## src/rtl/mem_stage_lsu.sv

```systemverilog
// Memory stage load/store unit.
// Holds the EX/MEM stage register, runs the data-memory handshake
// (request/grant, then response for loads), builds byte lanes for stores,
// flags misaligned accesses and feeds the MEM/WB register.
module mem_stage_lsu (
    input  logic        clk_i,
    input  logic        rst_n_i,
    input  logic        EX_Mem_read_i,
    input  logic        EX_Mem_write_i,
    input  logic [2:0]  EX_Mem_op_size_i,
    input  logic [31:0] EX_ALU_result_i,
    input  logic [31:0] EX_Store_data_i,
    input  logic [4:0]  EX_Rd_i,
    input  logic        EX_Reg_writeE_i,
    input  logic        EX_Rd_source_i,
    output logic        dmem_req_o,
    output logic        dmem_we_o,
    output logic [31:0] dmem_addr_o,
    output logic [3:0]  dmem_be_o,
    output logic [31:0] dmem_wdata_o,
    input  logic        dmem_gnt_i,
    input  logic        dmem_rvalid_i,
    input  logic [31:0] dmem_rdata_i,
    output logic        MEM_stall_o,
    output logic        MEM_misalign_o,
    output logic [4:0]  MEM_Rd_o,
    output logic        MEM_Reg_writeE_o,
    output logic        MEM_Rd_source_o,
    output logic [2:0]  MEM_Mem_op_size_o,
    output logic [31:0] MEM_Load_result_o,
    output logic [31:0] MEM_ALU_result_o
);

    typedef enum logic [1:0] {
        IDLE = 2'b00,
        REQ  = 2'b01,
        RESP = 2'b10
    } state_e;

    // Access width is selected by funct3[1:0]: 00 byte, 01 half, else word.
    function automatic logic is_misaligned(input logic [1:0] size, input logic [1:0] off);
        logic mis;
        case (size)
            2'b00:   mis = 1'b0;
            2'b01:   mis = off[0];
            default: mis = (off != 2'b00);
        endcase
        return mis;
    endfunction

    state_e      state_q, state_d;

    // EX/MEM stage register
    logic        rd_en_q, rd_en_d;
    logic        wr_en_q, wr_en_d;
    logic [2:0]  size_q, size_d;
    logic [31:0] alu_q, alu_d;
    logic [31:0] sdata_q, sdata_d;
    logic [4:0]  rd_q, rd_d;
    logic        regw_q, regw_d;
    logic        rdsrc_q, rdsrc_d;
    logic        misalign_q, misalign_d;

    // MEM/WB register
    logic [4:0]  wb_rd_q, wb_rd_d;
    logic        wb_regw_q, wb_regw_d;
    logic        wb_rdsrc_q, wb_rdsrc_d;
    logic [2:0]  wb_size_q, wb_size_d;
    logic [31:0] wb_load_q, wb_load_d;
    logic [31:0] wb_alu_q, wb_alu_d;

    logic        stall_s;
    logic        req_s;
    logic        ex_is_mem_s;
    logic        ex_go_s;
    logic        st_is_store_s;
    logic        st_bad_s;
    logic [1:0]  off_s;
    logic [3:0]  be_s;
    logic [31:0] wdata_s;

    // Decode of the op currently in EX and of the op held in the stage register.
    always_comb begin
        ex_is_mem_s   = EX_Mem_read_i | EX_Mem_write_i;
        ex_go_s       = ex_is_mem_s & ~is_misaligned(EX_Mem_op_size_i[1:0], EX_ALU_result_i[1:0]);
        st_is_store_s = wr_en_q;
        off_s         = alu_q[1:0];
        st_bad_s      = (rd_en_q | wr_en_q) & is_misaligned(size_q[1:0], off_s);
    end

    // Handshake state machine: next state, request and stall.
    always_comb begin
        state_d = state_q;
        stall_s = 1'b0;
        req_s   = 1'b0;
        case (state_q)
            IDLE: begin
                stall_s = 1'b0;
            end
            REQ: begin
                req_s   = 1'b1;
                stall_s = ~(dmem_gnt_i & st_is_store_s);
                if (dmem_gnt_i) begin
                    state_d = st_is_store_s ? IDLE : RESP;
                end else begin
                    state_d = REQ;
                end
            end
            RESP: begin
                stall_s = ~dmem_rvalid_i;
                if (dmem_rvalid_i) begin
                    state_d = IDLE;
                end else begin
                    state_d = RESP;
                end
            end
            default: begin
                state_d = IDLE;
            end
        endcase
        // Completing (or idle) cycle captures the next op: chain straight into REQ.
        if (!stall_s) begin
            state_d = ex_go_s ? REQ : IDLE;
        end else begin
            state_d = state_d;
        end
    end

    // Store byte-lane enables and replicated write data.
    always_comb begin
        be_s    = 4'b0000;
        wdata_s = 32'h0000_0000;
        case (size_q[1:0])
            2'b00: begin
                be_s    = 4'b0001 << off_s;
                wdata_s = {4{sdata_q[7:0]}};
            end
            2'b01: begin
                be_s    = 4'b0011 << off_s;
                wdata_s = {2{sdata_q[15:0]}};
            end
            default: begin
                be_s    = 4'b1111;
                wdata_s = sdata_q;
            end
        endcase
    end

    // Stage register: capture EX when not stalled, otherwise hold.
    always_comb begin
        if (!stall_s) begin
            rd_en_d    = EX_Mem_read_i & ~EX_Mem_write_i;
            wr_en_d    = EX_Mem_write_i;
            size_d     = EX_Mem_op_size_i;
            alu_d      = EX_ALU_result_i;
            sdata_d    = EX_Store_data_i;
            rd_d       = EX_Rd_i;
            regw_d     = EX_Reg_writeE_i;
            rdsrc_d    = EX_Rd_source_i;
            misalign_d = ex_is_mem_s & ~ex_go_s;
        end else begin
            rd_en_d    = rd_en_q;
            wr_en_d    = wr_en_q;
            size_d     = size_q;
            alu_d      = alu_q;
            sdata_d    = sdata_q;
            rd_d       = rd_q;
            regw_d     = regw_q;
            rdsrc_d    = rdsrc_q;
            misalign_d = 1'b0;
        end
    end

    // MEM/WB register: advance when not stalled, insert a bubble when stalled.
    always_comb begin
        if (!stall_s) begin
            wb_rd_d    = rd_q;
            wb_regw_d  = regw_q & ~st_bad_s;
            wb_rdsrc_d = rdsrc_q;
            wb_size_d  = size_q;
            wb_load_d  = dmem_rdata_i >> {off_s, 3'b000};
            wb_alu_d   = alu_q;
        end else begin
            wb_rd_d    = wb_rd_q;
            wb_regw_d  = 1'b0;
            wb_rdsrc_d = wb_rdsrc_q;
            wb_size_d  = wb_size_q;
            wb_load_d  = wb_load_q;
            wb_alu_d   = wb_alu_q;
        end
    end

    // State, stage and writeback flops with synchronous active-low reset.
    always_ff @(posedge clk_i) begin
        if (!rst_n_i) begin
            state_q    <= IDLE;
            rd_en_q    <= 1'b0;
            wr_en_q    <= 1'b0;
            size_q     <= 3'b000;
            alu_q      <= 32'h0000_0000;
            sdata_q    <= 32'h0000_0000;
            rd_q       <= 5'd0;
            regw_q     <= 1'b0;
            rdsrc_q    <= 1'b0;
            misalign_q <= 1'b0;
            wb_rd_q    <= 5'd0;
            wb_regw_q  <= 1'b0;
            wb_rdsrc_q <= 1'b0;
            wb_size_q  <= 3'b000;
            wb_load_q  <= 32'h0000_0000;
            wb_alu_q   <= 32'h0000_0000;
        end else begin
            state_q    <= state_d;
            rd_en_q    <= rd_en_d;
            wr_en_q    <= wr_en_d;
            size_q     <= size_d;
            alu_q      <= alu_d;
            sdata_q    <= sdata_d;
            rd_q       <= rd_d;
            regw_q     <= regw_d;
            rdsrc_q    <= rdsrc_d;
            misalign_q <= misalign_d;
            wb_rd_q    <= wb_rd_d;
            wb_regw_q  <= wb_regw_d;
            wb_rdsrc_q <= wb_rdsrc_d;
            wb_size_q  <= wb_size_d;
            wb_load_q  <= wb_load_d;
            wb_alu_q   <= wb_alu_d;
        end
    end

    // Output drive; memory attributes only while a request is up so they stay stable.
    always_comb begin
        dmem_req_o        = req_s;
        dmem_we_o         = req_s & st_is_store_s;
        dmem_addr_o       = req_s ? {alu_q[31:2], 2'b00} : 32'h0000_0000;
        dmem_be_o         = req_s ? be_s : 4'b0000;
        dmem_wdata_o      = req_s ? wdata_s : 32'h0000_0000;
        MEM_stall_o       = stall_s;
        MEM_misalign_o    = misalign_q;
        MEM_Rd_o          = wb_rd_q;
        MEM_Reg_writeE_o  = wb_regw_q;
        MEM_Rd_source_o   = wb_rdsrc_q;
        MEM_Mem_op_size_o = wb_size_q;
        MEM_Load_result_o = wb_load_q;
        MEM_ALU_result_o  = wb_alu_q;
    end

endmodule

```

## config.mk

```make
export PLATFORM = ihp-sg13g2
export DESIGN_NAME = mem_stage_lsu
export DESIGN_NICKNAME = d
export VERILOG_FILES = /design/src/rtl/mem_stage_lsu.sv
export SDC_FILE = /design/constraint.sdc
export NUM_CORES = 1
export LEC_CHECK = 0
export ABC_AREA = 1
export BUFFER_PORTS_ARGS = -buffer_cell sg13g2_buf_4
export CAP_MARGIN = 5
export CORE_ASPECT_RATIO = 1.5
export CORE_MARGIN = 20
export CORE_UTILIZATION = 30
export CTS_CLUSTER_DIAMETER = 30
export DETAILED_ROUTE_END_ITERATION = 10
export GPL_TIMING_DRIVEN = 1
export PLACE_DENSITY = 0.56
export SLEW_MARGIN = 25
export SYNTH_ARGS = -nofsm -noshare
export SYNTH_HDL_FRONTEND = slang
export SYNTH_SLANG_ARGS = --single-unit
export TNS_END_PERCENT = 20
```

## constraint.sdc

```tcl
create_clock -name clk_i -period 2.1 [get_ports clk_i]
set_input_delay 0.21 -clock clk_i [delete_from_list [all_inputs] [get_ports clk_i]]
set_output_delay 0.21 -clock clk_i [all_outputs]
set_load 0.005 [all_outputs]
```

After elaboration in Yosys (flattened, before gate mapping)
Index checks and enable logic that the tools add are counted.

cells by class
  shifts and indexed selects = 3
  eq/ne operators = 5
  reduce and logical (&&, ||, !) cells = 6
  mux-type cells = 15
  bitwise gates (word level) = 16

operators with widths
  kind                                                                count
  32-bit 2-to-1 mux                                                   2
  32-bit one-hot mux with 2 select lines                              1
  32-bit by 5-bit right shift with 32-bit output                      1
  2-bit 2-to-1 mux                                                    4
  4-bit one-hot mux with 2 select lines                               1
  1-bit AND                                                           7
  1-bit NOT                                                           7
  2-bit by 1-bit == test with 1-bit output (second input constant)    3
  2-bit zero test                                                     3
  1-bit one-hot mux with 2 select lines                               3
  2-bit one-hot mux with 3 select lines                               1
  4-bit 2-to-1 mux                                                    1
  2-bit nonzero test                                                  2
  1-bit by 2-bit << shifter with 4-bit output (first input constant)  1
  2-bit by 2-bit << shifter with 4-bit output (first input constant)  1
  2-bit == test (second input constant)                               1
  1-bit 2-to-1 mux                                                    2
  2-bit inequality test (second input constant)                       1
  1-bit OR                                                            2
  2-bit OR reduction                                                  1

word-level totals
  word-level logic and storage cells = 61
  register bits = 153
  input port bits = 112

Depth between registers and ports, before layout
Gate-level depths: netlist of run 1.

  depth after elaboration = 6
  mapped depth = 11

Worst setup path after synthesis of run 1
OpenSTA, ideal clock, no wires.

  path kind = register -> register
  start point = register state_q[0]
  end point = register wb_load_q[21] (netlist: MEM_Load_result_o[21])
  cell stages (with the launch flop) = 12
  setup slack = 1.127 ns
  data arrival time = 0.855 ns
  clock period less this slack = 0.973 ns
  cells stage by stage = dfrbpq_1 inv_4 nor2_2 nand2_2 buf_4 nand2_2 buf_8 nor2_2 buf_8 buf_16 nand2_2 nand2_2

between the ends
  word-level cells in the longest chain between the ends = 2

ends and longest elaborated chain
  item                                                                       line  RTL
  start, declared                                                            51    state_e state_q, state_d;
  start signal, assigned                                                     213   state_q <= state_d;
  2-bit == test or 2-bit by 1-bit == test with 1-bit output (tied branches)  96    case (state_q)
  1-bit one-hot mux with 2 select lines (*)                                  96
  end signal, assigned                                                       227   wb_load_q <= wb_load_d;
  end, declared                                                              69    logic [31:0] wb_load_q, wb_load_d;

Mark *: on every way between the ends. The rest lies on a longest branch, timed or not.
A chain may end at the register's enable or synchronous reset.

Final worst setup path of run 1
  start point = register state_q[1]
  end point = output port dmem_addr_o[18]

between the ends
  word-level cells in the longest chain between the ends = 3

ends and longest elaborated chain
  item                                      line  RTL
  2-bit by 1-bit == test with 1-bit output  96
  1-bit 2-to-1 mux                          96
  32-bit 2-to-1 mux                         236   dmem_addr_o = req_s ? {alu_q[31:2], 2'b00} : 32'h0000_0000;
  end, declared                             18    output logic [31:0] dmem_addr_o,

Every way passes these cells.

==> results.tsv, run 1 <==
metric	value	unit
run status	finished with violations	
violations in the final reports	fanout limit	
endpoint kind of the worst setup timing path	output pin	
remaining global-route overflow	0	
data required time at the worst endpoint	1.89	ns
actual transition at the worst max-transition pin	0.318	ns
internal reg-to-reg setup slack	0.60	ns
Sequential Area	0.00750	sq mm
leak pwr	1.97	uW
number of max-fanout violations in the final report	1	
vias after detailed routing	8131	
dominant combinational cell family by area after synthesis	simple AND/OR/NAND/NOR gates	
clock share of power	36.8	%
IO Port Bufs	255	
number of levels in the clock H-tree	5	
Net Sw Frac	20.2	%
count of clock tree sinks	153	
per-cell via count in the routed design	4.92	
CP Launch Type	flop	
crit-path max FO	8	
CTS clk-pin slew, worst paths	0.03	ns
post-route core utilization	42.9	%
area occupied by multi-input gates	0.00687	sq mm
horizontal extent of the die	227	microns
Mapped Area	0.0157	sq mm
cell chain of the critical path	inv_2 -> nand2_2 -> buf_1 -> buf_1 -> buf_1 -> buf_1 -> nor2_1 -> buf_4	
DIE AREA	0.0726	sq mm
post-route clock period utilization	86.5	%
Overall Global Routing Usage	7.71	%
number of resized instances in the post-cts repair step	0	
min-delay worst type	primary input to flop	
overall power consumption	8980	uW
floorplan row count	73	
Mapped Cells	1158	
violation count after the first detailed-route iteration	379	
xor and xnor area share after synthesis	0	%
cell-internal power	7160	uW
clock period minus worst slack	1.82	ns
Simple-Gate Fraction of Synth Area	39.8	%
total length of routed wires	41900	microns
fraction of layout cells with a size suffix above 1	20.8	%
share of the synthesized area in compound gates (AO/OA/AOI/OAI)	3.97	%
first-pass GRT wire length	61900	microns
Setup CP Type	flop to output pin	
average footprint of a synthesized cell	13.5	sq um
setup skew after layout	0.00506	ns
Setup violations, final	0	
Detailed Routing Iterations Pass 1	4	
initial standard-cell utilization of the core	30.5	%
TritonCTS clock tree	done	
net switching power	1810	uW
initial antenna violation count	0	
crit-path max cell delay	0.24	ns
filler cell count	3284	
Antenna Diode Count	0	
half-perimeter wire length after placement	34700	microns
via count of the first global-routing pass	8558	
Worst-Skew Late Latency	0.38	ns
area added between synthesis and finish	40.6	%
sum of buffers and inverters on the critical path	6	
number of nets in the final layout	1760	
Pwr Density	407	mW/mm^2
Arr. time, crit path	1.61	ns
Clock Root Buffer	buf_8	
sequential area share after synthesis	47.8	%
hold-fix buffers at CTS	0	
Num CTS Buffers	49	
weighted congestion at the end of routability-driven global placement	0.565	
achievable frequency	551	MHz
part of the total power dissipated in combinational logic	14.0	%
count of endpoints failing hold in the final timing report	0	
family of cells with the greatest summed delay on the critical path	buffers and inverters	
setup repair after global routing missed its margin	false	
share of synthesized area spent on multiplexers	0	%
number of design rule violations left after detail routing	0	
worst relative slew slack	87.3	%
Syn. warnings	1	
I/O pin count	258	
post-route ant nets	0	
worst-path cell with the longest stage delay	buf_1	
final total negative setup slack	0	ns
post-layout instance area	0.0221	sq mm
Max-Cap Viols	0	
pin count of the biggest net entering global routing	17	
number of buffers on the longest clock path	3	
Core Area	0.0514	sq mm
worst vdd rail ir drop	7.08	mV
die extent in y	320	microns
Well Taps	0	
Slew Viols, Final	0	
Routed wire per std cell	25.3	microns
part of the total power dissipated in sequential elements	49.3	%
setup fix buffers added after clock tree synthesis	0	
most frequent CP cell	buf_1	
post-place instance area	0.0205	sq mm
number of library cell types mapped by synthesis	23	
total of flip-flops plus latches after synthesis	153	
==> cell usage in the layout (no fill, tap or decap) <==
| cell type | netlist | routed |
|---|---|---|
| inv_4 | 1 | 1 |
| nor3_1 | 5 | 5 |
| buf_8 | 7 | 35 |
| a21oi_1 | 48 | 48 |
| buf_1 | 36 | 104 |
| tiehi | 1 | 153 |
| inv_1 | 77 | 84 |
| nand2_2 | 23 | 23 |
| nand2_1 | 299 | 299 |
| buf_2 | 35 | 9 |
| a22oi_1 | 8 | 8 |
| nand3b_1 | 79 | 79 |
| buf_16 | 1 | 16 |
| buf_4 | 5 | 255 |
| o21ai_1 | 11 | 11 |
| tielo | 1 | 2 |
| dfrbpq_1 | 153 | 153 |
| nand2b_1 | 1 | 1 |
| nor2_1 | 301 | 301 |
| nand3_1 | 28 | 28 |
| nor2_2 | 3 | 3 |
| inv_2 | 2 | 2 |
| nor2b_1 | 33 | 33 |
==> cell families after synthesis <==
group           count (synthesis)
other cells                     2
compound gates                 67
buf+inv                       164
flops                         153
simple gates                  772
==> registers in the layout, indices dropped and copies added (netlist names) <==
name / cells
MEM_ALU_result_o: 32
rdsrc_q: 1
sdata_q: 32
state_q: 2
alu_q: 32
rd_en_q: 1
MEM_Rd_source_o: 1
MEM_Rd_o: 5
MEM_misalign_o: 1
rd_q: 5
MEM_Mem_op_size_o: 3
st_is_store_s: 1
MEM_Load_result_o: 32
size_q: 3
MEM_Reg_writeE_o: 1
regw_q: 1
==> cell type report <==
cell class / count / area share (%)
Sequential cell: 153 / 34.0
Multi-Input combinational cell: 839 / 31.1
Timing Repair Buffer: 370 / 20.8
Clock buffer: 49 / 6.82
Tie cell: 155 / 5.10
Inverter: 80 / 2.01
Clock inverter: 7 / 0.173
==> per-stage QoR <==
step | std cells | worst slack [ns] | hold WS (ns)
global route | 1653 | 0.122 | 0.00901
global placement | 1597 | 0.630 | 0.288
finish | 1653 | 0.284 | 0.0249
detailed placement | 1597 | 0.593 | 0.289
CTS | 1653 | 0.242 | 0.00342
floorplan | 1311 | 1.13 | 0.255
==> metal layers <==
layer	track usage, %	wire [microns]
Metal5	0	0
Metal2	20.3	23300
Metal3	11.4	17800
Metal4	0.0900	791
==> final timing paths <==
| path | to | depth (start not counted) | startpoint |
|---|---|---|---|
| min reg2reg | MEM_Reg_writeE_o | 2 | regw_q |
| max | dmem_addr_o[18] | 8 | state_q[1] |
| max reg2reg | MEM_Load_result_o[4] | 9 | state_q[0] |
| min | st_is_store_s | 3 | rst_n_i |
==> worst reg2reg max path: cells and delay by family, from the launching register on <==
family / cells / stage delay (ns)
flip-flops: 1 / 0.23
buffers and inverters: 3 / 0.50
AND/OR/NAND/NOR: 6 / 0.66
==> power by group through the flow <==
| stage | clock, uW | sequential, uW | combinational (uW) |
|---|---|---|---|
| 4_1_cts | 3360 | 4430 | 1270 |
| 5_1_grt | 3490 | 4450 | 1410 |
| 3_5_place_dp | 0 | 4460 | 1270 |
| 3_3_place_gp | 0 | 4450 | 1260 |
| 2_1_floorplan | 0 | 4420 | 680 |
| 6_report | 3300 | 4420 | 1250 |
==> cell usage after synthesis (all sizes together) <==
cell | instances | share of area [%]
a21oi | 48 | 2.8
a22oi | 8 | 0.55
buf | 84 | 5.5
dfrbpq | 153 | 48
inv | 80 | 2.8
nand2 | 322 | 15
nand2b | 1 | 0.058
nand3 | 28 | 1.6
nand3b | 79 | 6.4
nor2 | 304 | 14
nor2b | 33 | 1.9
nor3 | 5 | 0.29
o21ai | 11 | 0.64
tiehi | 1 | 0.046
tielo | 1 | 0.046
Power figures use the tool's default switching activity.
==> inputs of run 2 (changes only) <==
- BUFFER_PORTS_ARGS: -buffer_cell sg13g2_buf_4 -> not set
- CTS_BUF_LIST: not set -> sg13g2_buf_8
- DONT_BUFFER_PORTS: not set -> 1
- PLACE_DENSITY: 0.56 -> 0.5
==> results.tsv, run 2 (synthesized netlist as in run 1, its figures left out) <==
metric	value	unit	change
run status	finished with violations		
violations in the final reports	hold timing, fanout limit		
smallest hold slack	-0.00307	ns	-0.0280 ns
achievable frequency	622	MHz	+13%
Setup violations, final	0		unchanged
number of nets in the final layout	1494		-15%
actual transition at the worst max-transition pin	0.289	ns	-0.0288 ns
fraction of layout cells with a size suffix above 1	6.06	%	-15 points
CTS clk-pin slew, worst paths	0.03	ns	about the same
I/O pin count	258		unchanged
amount of wire on Metal4 after detailed routing	1340	microns	+70%
data required time at the worst endpoint	1.89	ns	about the same
final worst slack	0.492	ns	+0.208 ns
post-route clock period utilization	76.6	%	-9.9 points
count of endpoints failing hold in the final timing report	2		+2
Setup crit end	MEM_stall_o		
via count of the first global-routing pass	7460		-13%
Pwr Density	443	mW/mm^2	+9.0%
overall power consumption	7960	uW	-11%
worst relative slew slack	88.5	%	+1.1 points
Setup Slack @ Placement	0.680	ns	+0.0874 ns
filler cell count	3471		+5.7%
most common cell after layout, fill and taps aside	nor2_1		
min-delay worst type	primary input to flop		
clock period minus worst slack	1.61	ns	-0.208 ns
Core Area	0.0514	sq mm	unchanged
number of levels in the clock H-tree	5		unchanged
CP Launch Type	flop		
Slew Viols, Final	0		unchanged
routed length on Metal3	17400	microns	-2.1%
start point of the critical path	state_q[0]		
vias after detailed routing	7301		-10%
Max-Cap Viols	0		unchanged
area added between synthesis and finish	14.5	%	
setup repair after global routing missed its margin	false		
weighted congestion at the end of routability-driven global placement	0.571		+1.1%
IO Port Bufs	0		-100%
initial antenna violation count	0		unchanged
per-cell via count in the routed design	5.26		+7.0%
number of max-fanout violations in the final report	1		unchanged
Well Taps	0		unchanged
floorplan row count	73		unchanged
Detailed Routing Iterations Pass 1	4		unchanged
final total negative setup slack	0	ns	unchanged
number of buffers on the longest clock path	3		unchanged
Routed Metal2 length	21800	microns	-6.3%
horizontal extent of the die	227	microns	unchanged
Worst-Skew Late Latency	0.32	ns	-0.06 ns
remaining global-route overflow	0		unchanged
initial standard-cell utilization of the core	30.5	%	unchanged
DIE AREA	0.0726	sq mm	unchanged
worst vdd rail ir drop	9.75	mV	+38%
die extent in y	320	microns	unchanged
Num CTS Buffers	49		unchanged
Arr. time, crit path	1.40	ns	-0.21 ns
Overall Global Routing Usage	7.44	%	-0.27 points
half-perimeter wire length after placement	32500	microns	-6.3%
internal reg-to-reg setup slack	0.72	ns	+0.12 ns
Routed wire per std cell	29.3	microns	+16%
Setup CP Type	flop to output pin		
Worst R2R Start	state_q[0]		
Clock Root Buffer	buf_8		
Sequential Area	0.00750	sq mm	unchanged
number of design rule violations left after detail routing	0		unchanged
TritonCTS clock tree	done		
Antenna Diode Count	0		unchanged
count of clock tree sinks	153		unchanged
violation count after the first detailed-route iteration	337		-11%
most used cells in the layout excluding fill and tap cells	nor2_1 (301), nand2_1 (299), dfrbpq_1 (153), tiehi (153), buf_1 (96)		
leak pwr	2.14	uW	+9.0%
total length of routed wires	40600	microns	-3.1%
post-route ant nets	0		unchanged
Reg-to-Reg End	MEM_Load_result_o[13]		
number of cells on the worst reg-to-reg path	9		unchanged
crit-path max FO	8		unchanged
setup fix buffers added after clock tree synthesis	0		unchanged
endpoint kind of the worst setup timing path	output pin		
pin count of the biggest net entering global routing	153		+136
post-route core utilization	34.9	%	-8.0 points
setup skew after layout	0.00395	ns	-0.00111 ns
first-pass GRT wire length	58400	microns	-5.6%
area occupied by multi-input gates	0.00687	sq mm	unchanged
-- run 2: changes by cell type in the layout (fill, tap and decap cells not counted), sizes merged --
cell         delta
buf           -268
dlygate4sd3     +2
-- run 2: where the power goes --
group	switching, uW	internal, uW
Sequential	145	4310
Clock	943	1720
Combinational	542	301
-- run 2: worst min path at each step --
stage,start,endpoint,slack [ns],cells after the start
after global routing,rst_n_i,MEM_Load_result_o[1],0.00006,2
final,rst_n_i,MEM_Load_result_o[1],-0.003,2
after floorplan,regw_q,MEM_Reg_writeE_o,0.25,2
after global placement,rd_en_q,rd_en_q,0.29,2
after CTS,dmem_gnt_i,state_q[0],0.01,2
after detailed placement,rd_en_q,rd_en_q,0.30,2
-- run 2: cell type report --
type	instances	area share, %
Multi-Input combinational cell	839	38.3
Clock inverter	7	0.212
Timing Repair Buffer	104	4.61
Sequential cell	153	41.7
Clock buffer	49	6.44
Inverter	80	2.48
Tie cell	155	6.26
-- run 2: worst max-delay path, cell delays in order, from the launching register on --
cell      delay (ns)
dfrbpq_1        0.22
inv_4           0.04
nor2_2          0.15
nand2_2         0.16
nand2_2         0.12
buf_1           0.20
buf_1           0.20
-- run 2: stage by stage --
stage / instance area (sq um) / std cells / hold slack, ns
6_report: 18000 / 1387 / -0.00307
3_3_place_gp: 16700 / 1329 / 0.290
5_1_grt: 18000 / 1387 / 0.0000641
2_1_floorplan: 16800 / 1311 / 0.255
3_5_place_dp: 16700 / 1329 / 0.295
4_1_cts: 18000 / 1387 / 0.0129
-- run 2: repair_timing --
action | CTS | global route
hold buffers | 2 | 0
hold endpoints to repair | 2 | 0
endpoints found under the setup margin | 0 | 0
gates resized for setup | 0 | 0
-- run 2: metal layers --
layer	share of wire [%]	up-vias	track usage, %
Metal3	43	120	11.3
Metal1	-	3973	-
Metal2	54	3204	18.9
Metal4	3.3	4	0.414
Metal5	0.049	-	0
==> inputs of run 3 (changes only) <==
- clock period: 2.1 -> 1.5 ns (I/O delays scaled with it)
==> results.tsv, run 3 (synthesized netlist as in run 1, its figures left out) <==
metric	value	unit	change
post-route clock period utilization	94.1	%	
Pwr Density	595	mW/mm^2	+34%
floorplan row count	73		unchanged
post-route core utilization	37.0	%	+2.0 points
routed length on Metal3	17900	microns	+3.1%
weighted congestion at the end of routability-driven global placement	0.573		+0.40%
most frequent CP cell	buf_2		
amount of wire on Metal4 after detailed routing	963	microns	-28%
count of endpoints failing hold in the final timing report	32		+30
violation count after the first detailed-route iteration	270		-20%
setup skew after layout	0.00451	ns	+0.000558 ns
horizontal extent of the die	227	microns	unchanged
Arr. time, crit path	1.26	ns	-0.14 ns
fraction of layout cells with a size suffix above 1	8.07	%	+2.0 points
leak pwr	2.09	uW	-2.5%
number of nets in the final layout	1557		+4.2%
Reg-to-Reg End	rdsrc_q		
Max-Cap Viols	0		unchanged
number of cells on the worst reg-to-reg path	9		unchanged
Setup violations, final	0		unchanged
post-place instance area	0.0169	sq mm	+0.92%
area occupied by multi-input gates	0.00689	sq mm	+0.26%
CTS clk-pin slew, worst paths	0.03	ns	about the same
CP Launch Type	flop		
initial standard-cell utilization of the core	30.5	%	unchanged
pin count of the biggest net entering global routing	118		-23%
Overall Global Routing Usage	7.59	%	+0.15 points
Routed wire per std cell	28.9	microns	-1.1%
achievable frequency	709	MHz	
Num CTS Buffers	49		unchanged
count of clock tree sinks	153		unchanged
Setup CP Type	flop to output pin		
total length of routed wires	42000	microns	+3.4%
Clock Root Buffer	buf_8		
Slew Viols, Final	0		unchanged
per-cell via count in the routed design	5.29		+0.41%
filler cell count	3446		-0.72%
worst hold path depth	2		unchanged
number of levels in the clock H-tree	5		unchanged
internal reg-to-reg setup slack	0.10	ns	-0.62 ns
half-perimeter wire length after placement	32900	microns	+1.4%
remaining global-route overflow	0		unchanged
I/O pin count	258		unchanged
cell chain of the critical path	inv_2 -> nand2_2 -> buf_2 -> buf_2 -> buf_1 -> buf_2 -> a21oi_1		
crit-path max cell delay	0.20	ns	-0.02 ns
number of buffers on the longest clock path	3		unchanged
run status	finished with violations		
worst-path cell with the longest stage delay	dfrbpq_1		
crit-path max FO	7		-1
data required time at the worst endpoint	1.35	ns	-0.54 ns
Worst-Skew Late Latency	0.31	ns	about the same
Worst R2R Start	state_q[0]		
Sequential Area	0.00750	sq mm	unchanged
Core Area	0.0514	sq mm	unchanged
worst vdd rail ir drop	6.97	mV	-29%
violations in the final reports	hold timing, fanout limit		
worst hold endpoint	size_q[1]		
die extent in y	320	microns	unchanged
post-route ant nets	0		unchanged
most used cells in the layout excluding fill and tap cells	nand2_1 (299), nor2_1 (299), dfrbpq_1 (153), tiehi (153), inv_1 (83)		
Detailed Routing Iterations Pass 1	4		unchanged
initial antenna violation count	0		unchanged
post-layout instance area	0.0190	sq mm	+5.8%
min-delay worst type	primary input to flop		
vias after detailed routing	7664		+5.0%
number of max-fanout violations in the final report	1		unchanged
clock period minus worst slack	1.41	ns	
DIE AREA	0.0726	sq mm	unchanged
first-pass GRT wire length	59800	microns	+2.3%
critical hold path startpoint	rst_n_i		
Routed Metal2 length	23100	microns	+5.7%
Antenna Diode Count	0		unchanged
smallest hold slack	-0.0197	ns	-0.0166 ns
TritonCTS clock tree	done		
IO Port Bufs	0		unchanged
number of design rule violations left after detail routing	0		unchanged
final total negative setup slack	0	ns	unchanged
endpoint kind of the worst setup timing path	output pin		
area added between synthesis and finish	21.1	%	
Well Taps	0		unchanged
setup repair after global routing missed its margin	true		
worst relative slew slack	87.6	%	-0.86 points
actual transition at the worst max-transition pin	0.311	ns	+0.0217 ns
via count of the first global-routing pass	7747		+3.8%
run 3: cell types whose count changed in the layout (fill, tap and decap cells not counted), moves of 3 or more:
cell           before  now
dlygate4sd3_1       2   51
buf_2               3   24
buf_1              96   82
buf_8              52   56
buf_4               0    3
run 3: repair_timing:
item,4_1_cts,5_1_grt
setup buffers,0,3
endpoints found under the hold margin,52,3
endpoints found under the setup margin,5,27
hold buffers,50,1
pin swaps,0,3
resized for setup,1,12
run 3: where the power goes:
group / internal, uW / switching, uW / total, uW
Sequential: 6040 / 215 / 6250
Combinational: 530 / 795 / 1330
Clock: 2400 / 1320 / 3720
Total: 8970 / 2330 / 11300
run 3: how the worst max path moves through the flow:
stage,slack [ns],to,startpoint
after floorplan,0.53,MEM_Load_result_o[21],state_q[0]
after global placement,0.28,sdata_q[23],state_q[0]
after detailed placement,0.26,MEM_ALU_result_o[17],state_q[1]
after CTS,0.001,dmem_addr_o[27],state_q[1]
after global routing,-0.02,dmem_wdata_o[11],state_q[1]
final,0.09,dmem_wdata_o[16],state_q[1]
run 3: worst max-delay path: cells and delay by family (launching register included):
family / cells / cell delay (ns)
compound gates: 1 / 0.12
simple gates: 1 / 0.08
flops: 1 / 0.20
buf+inv: 5 / 0.55
run 3: routing by layer:
layer	up-vias	part of all wire (%)	GRT usage, %
Metal5	-	0.024	0
Metal1	4107	-	-
Metal2	3425	55	19.5
Metal4	4	2.3	0.372
Metal3	128	43	11.4
run 3: metrics by stage:
step | total power (uW) | std cells | setup slack (ns)
after floorplan | 7140 | 1311 | 0.527
after global placement | 7510 | 1335 | 0.277
after detailed placement | 7530 | 1335 | 0.260
after CTS | 11400 | 1441 | 0.00104
after global routing | 11800 | 1450 | -0.0230
final | 11300 | 1450 | 0.0889
run 3: layout make-up:
class                   count  area share, %
clock buffers              49           6.08
repair buffers            167           9.76
tie cells                 155           5.92
inverters                  80           2.35
multi-input cells         839           36.3
flip-flops and latches    153           39.4
clock inverters             7          0.200
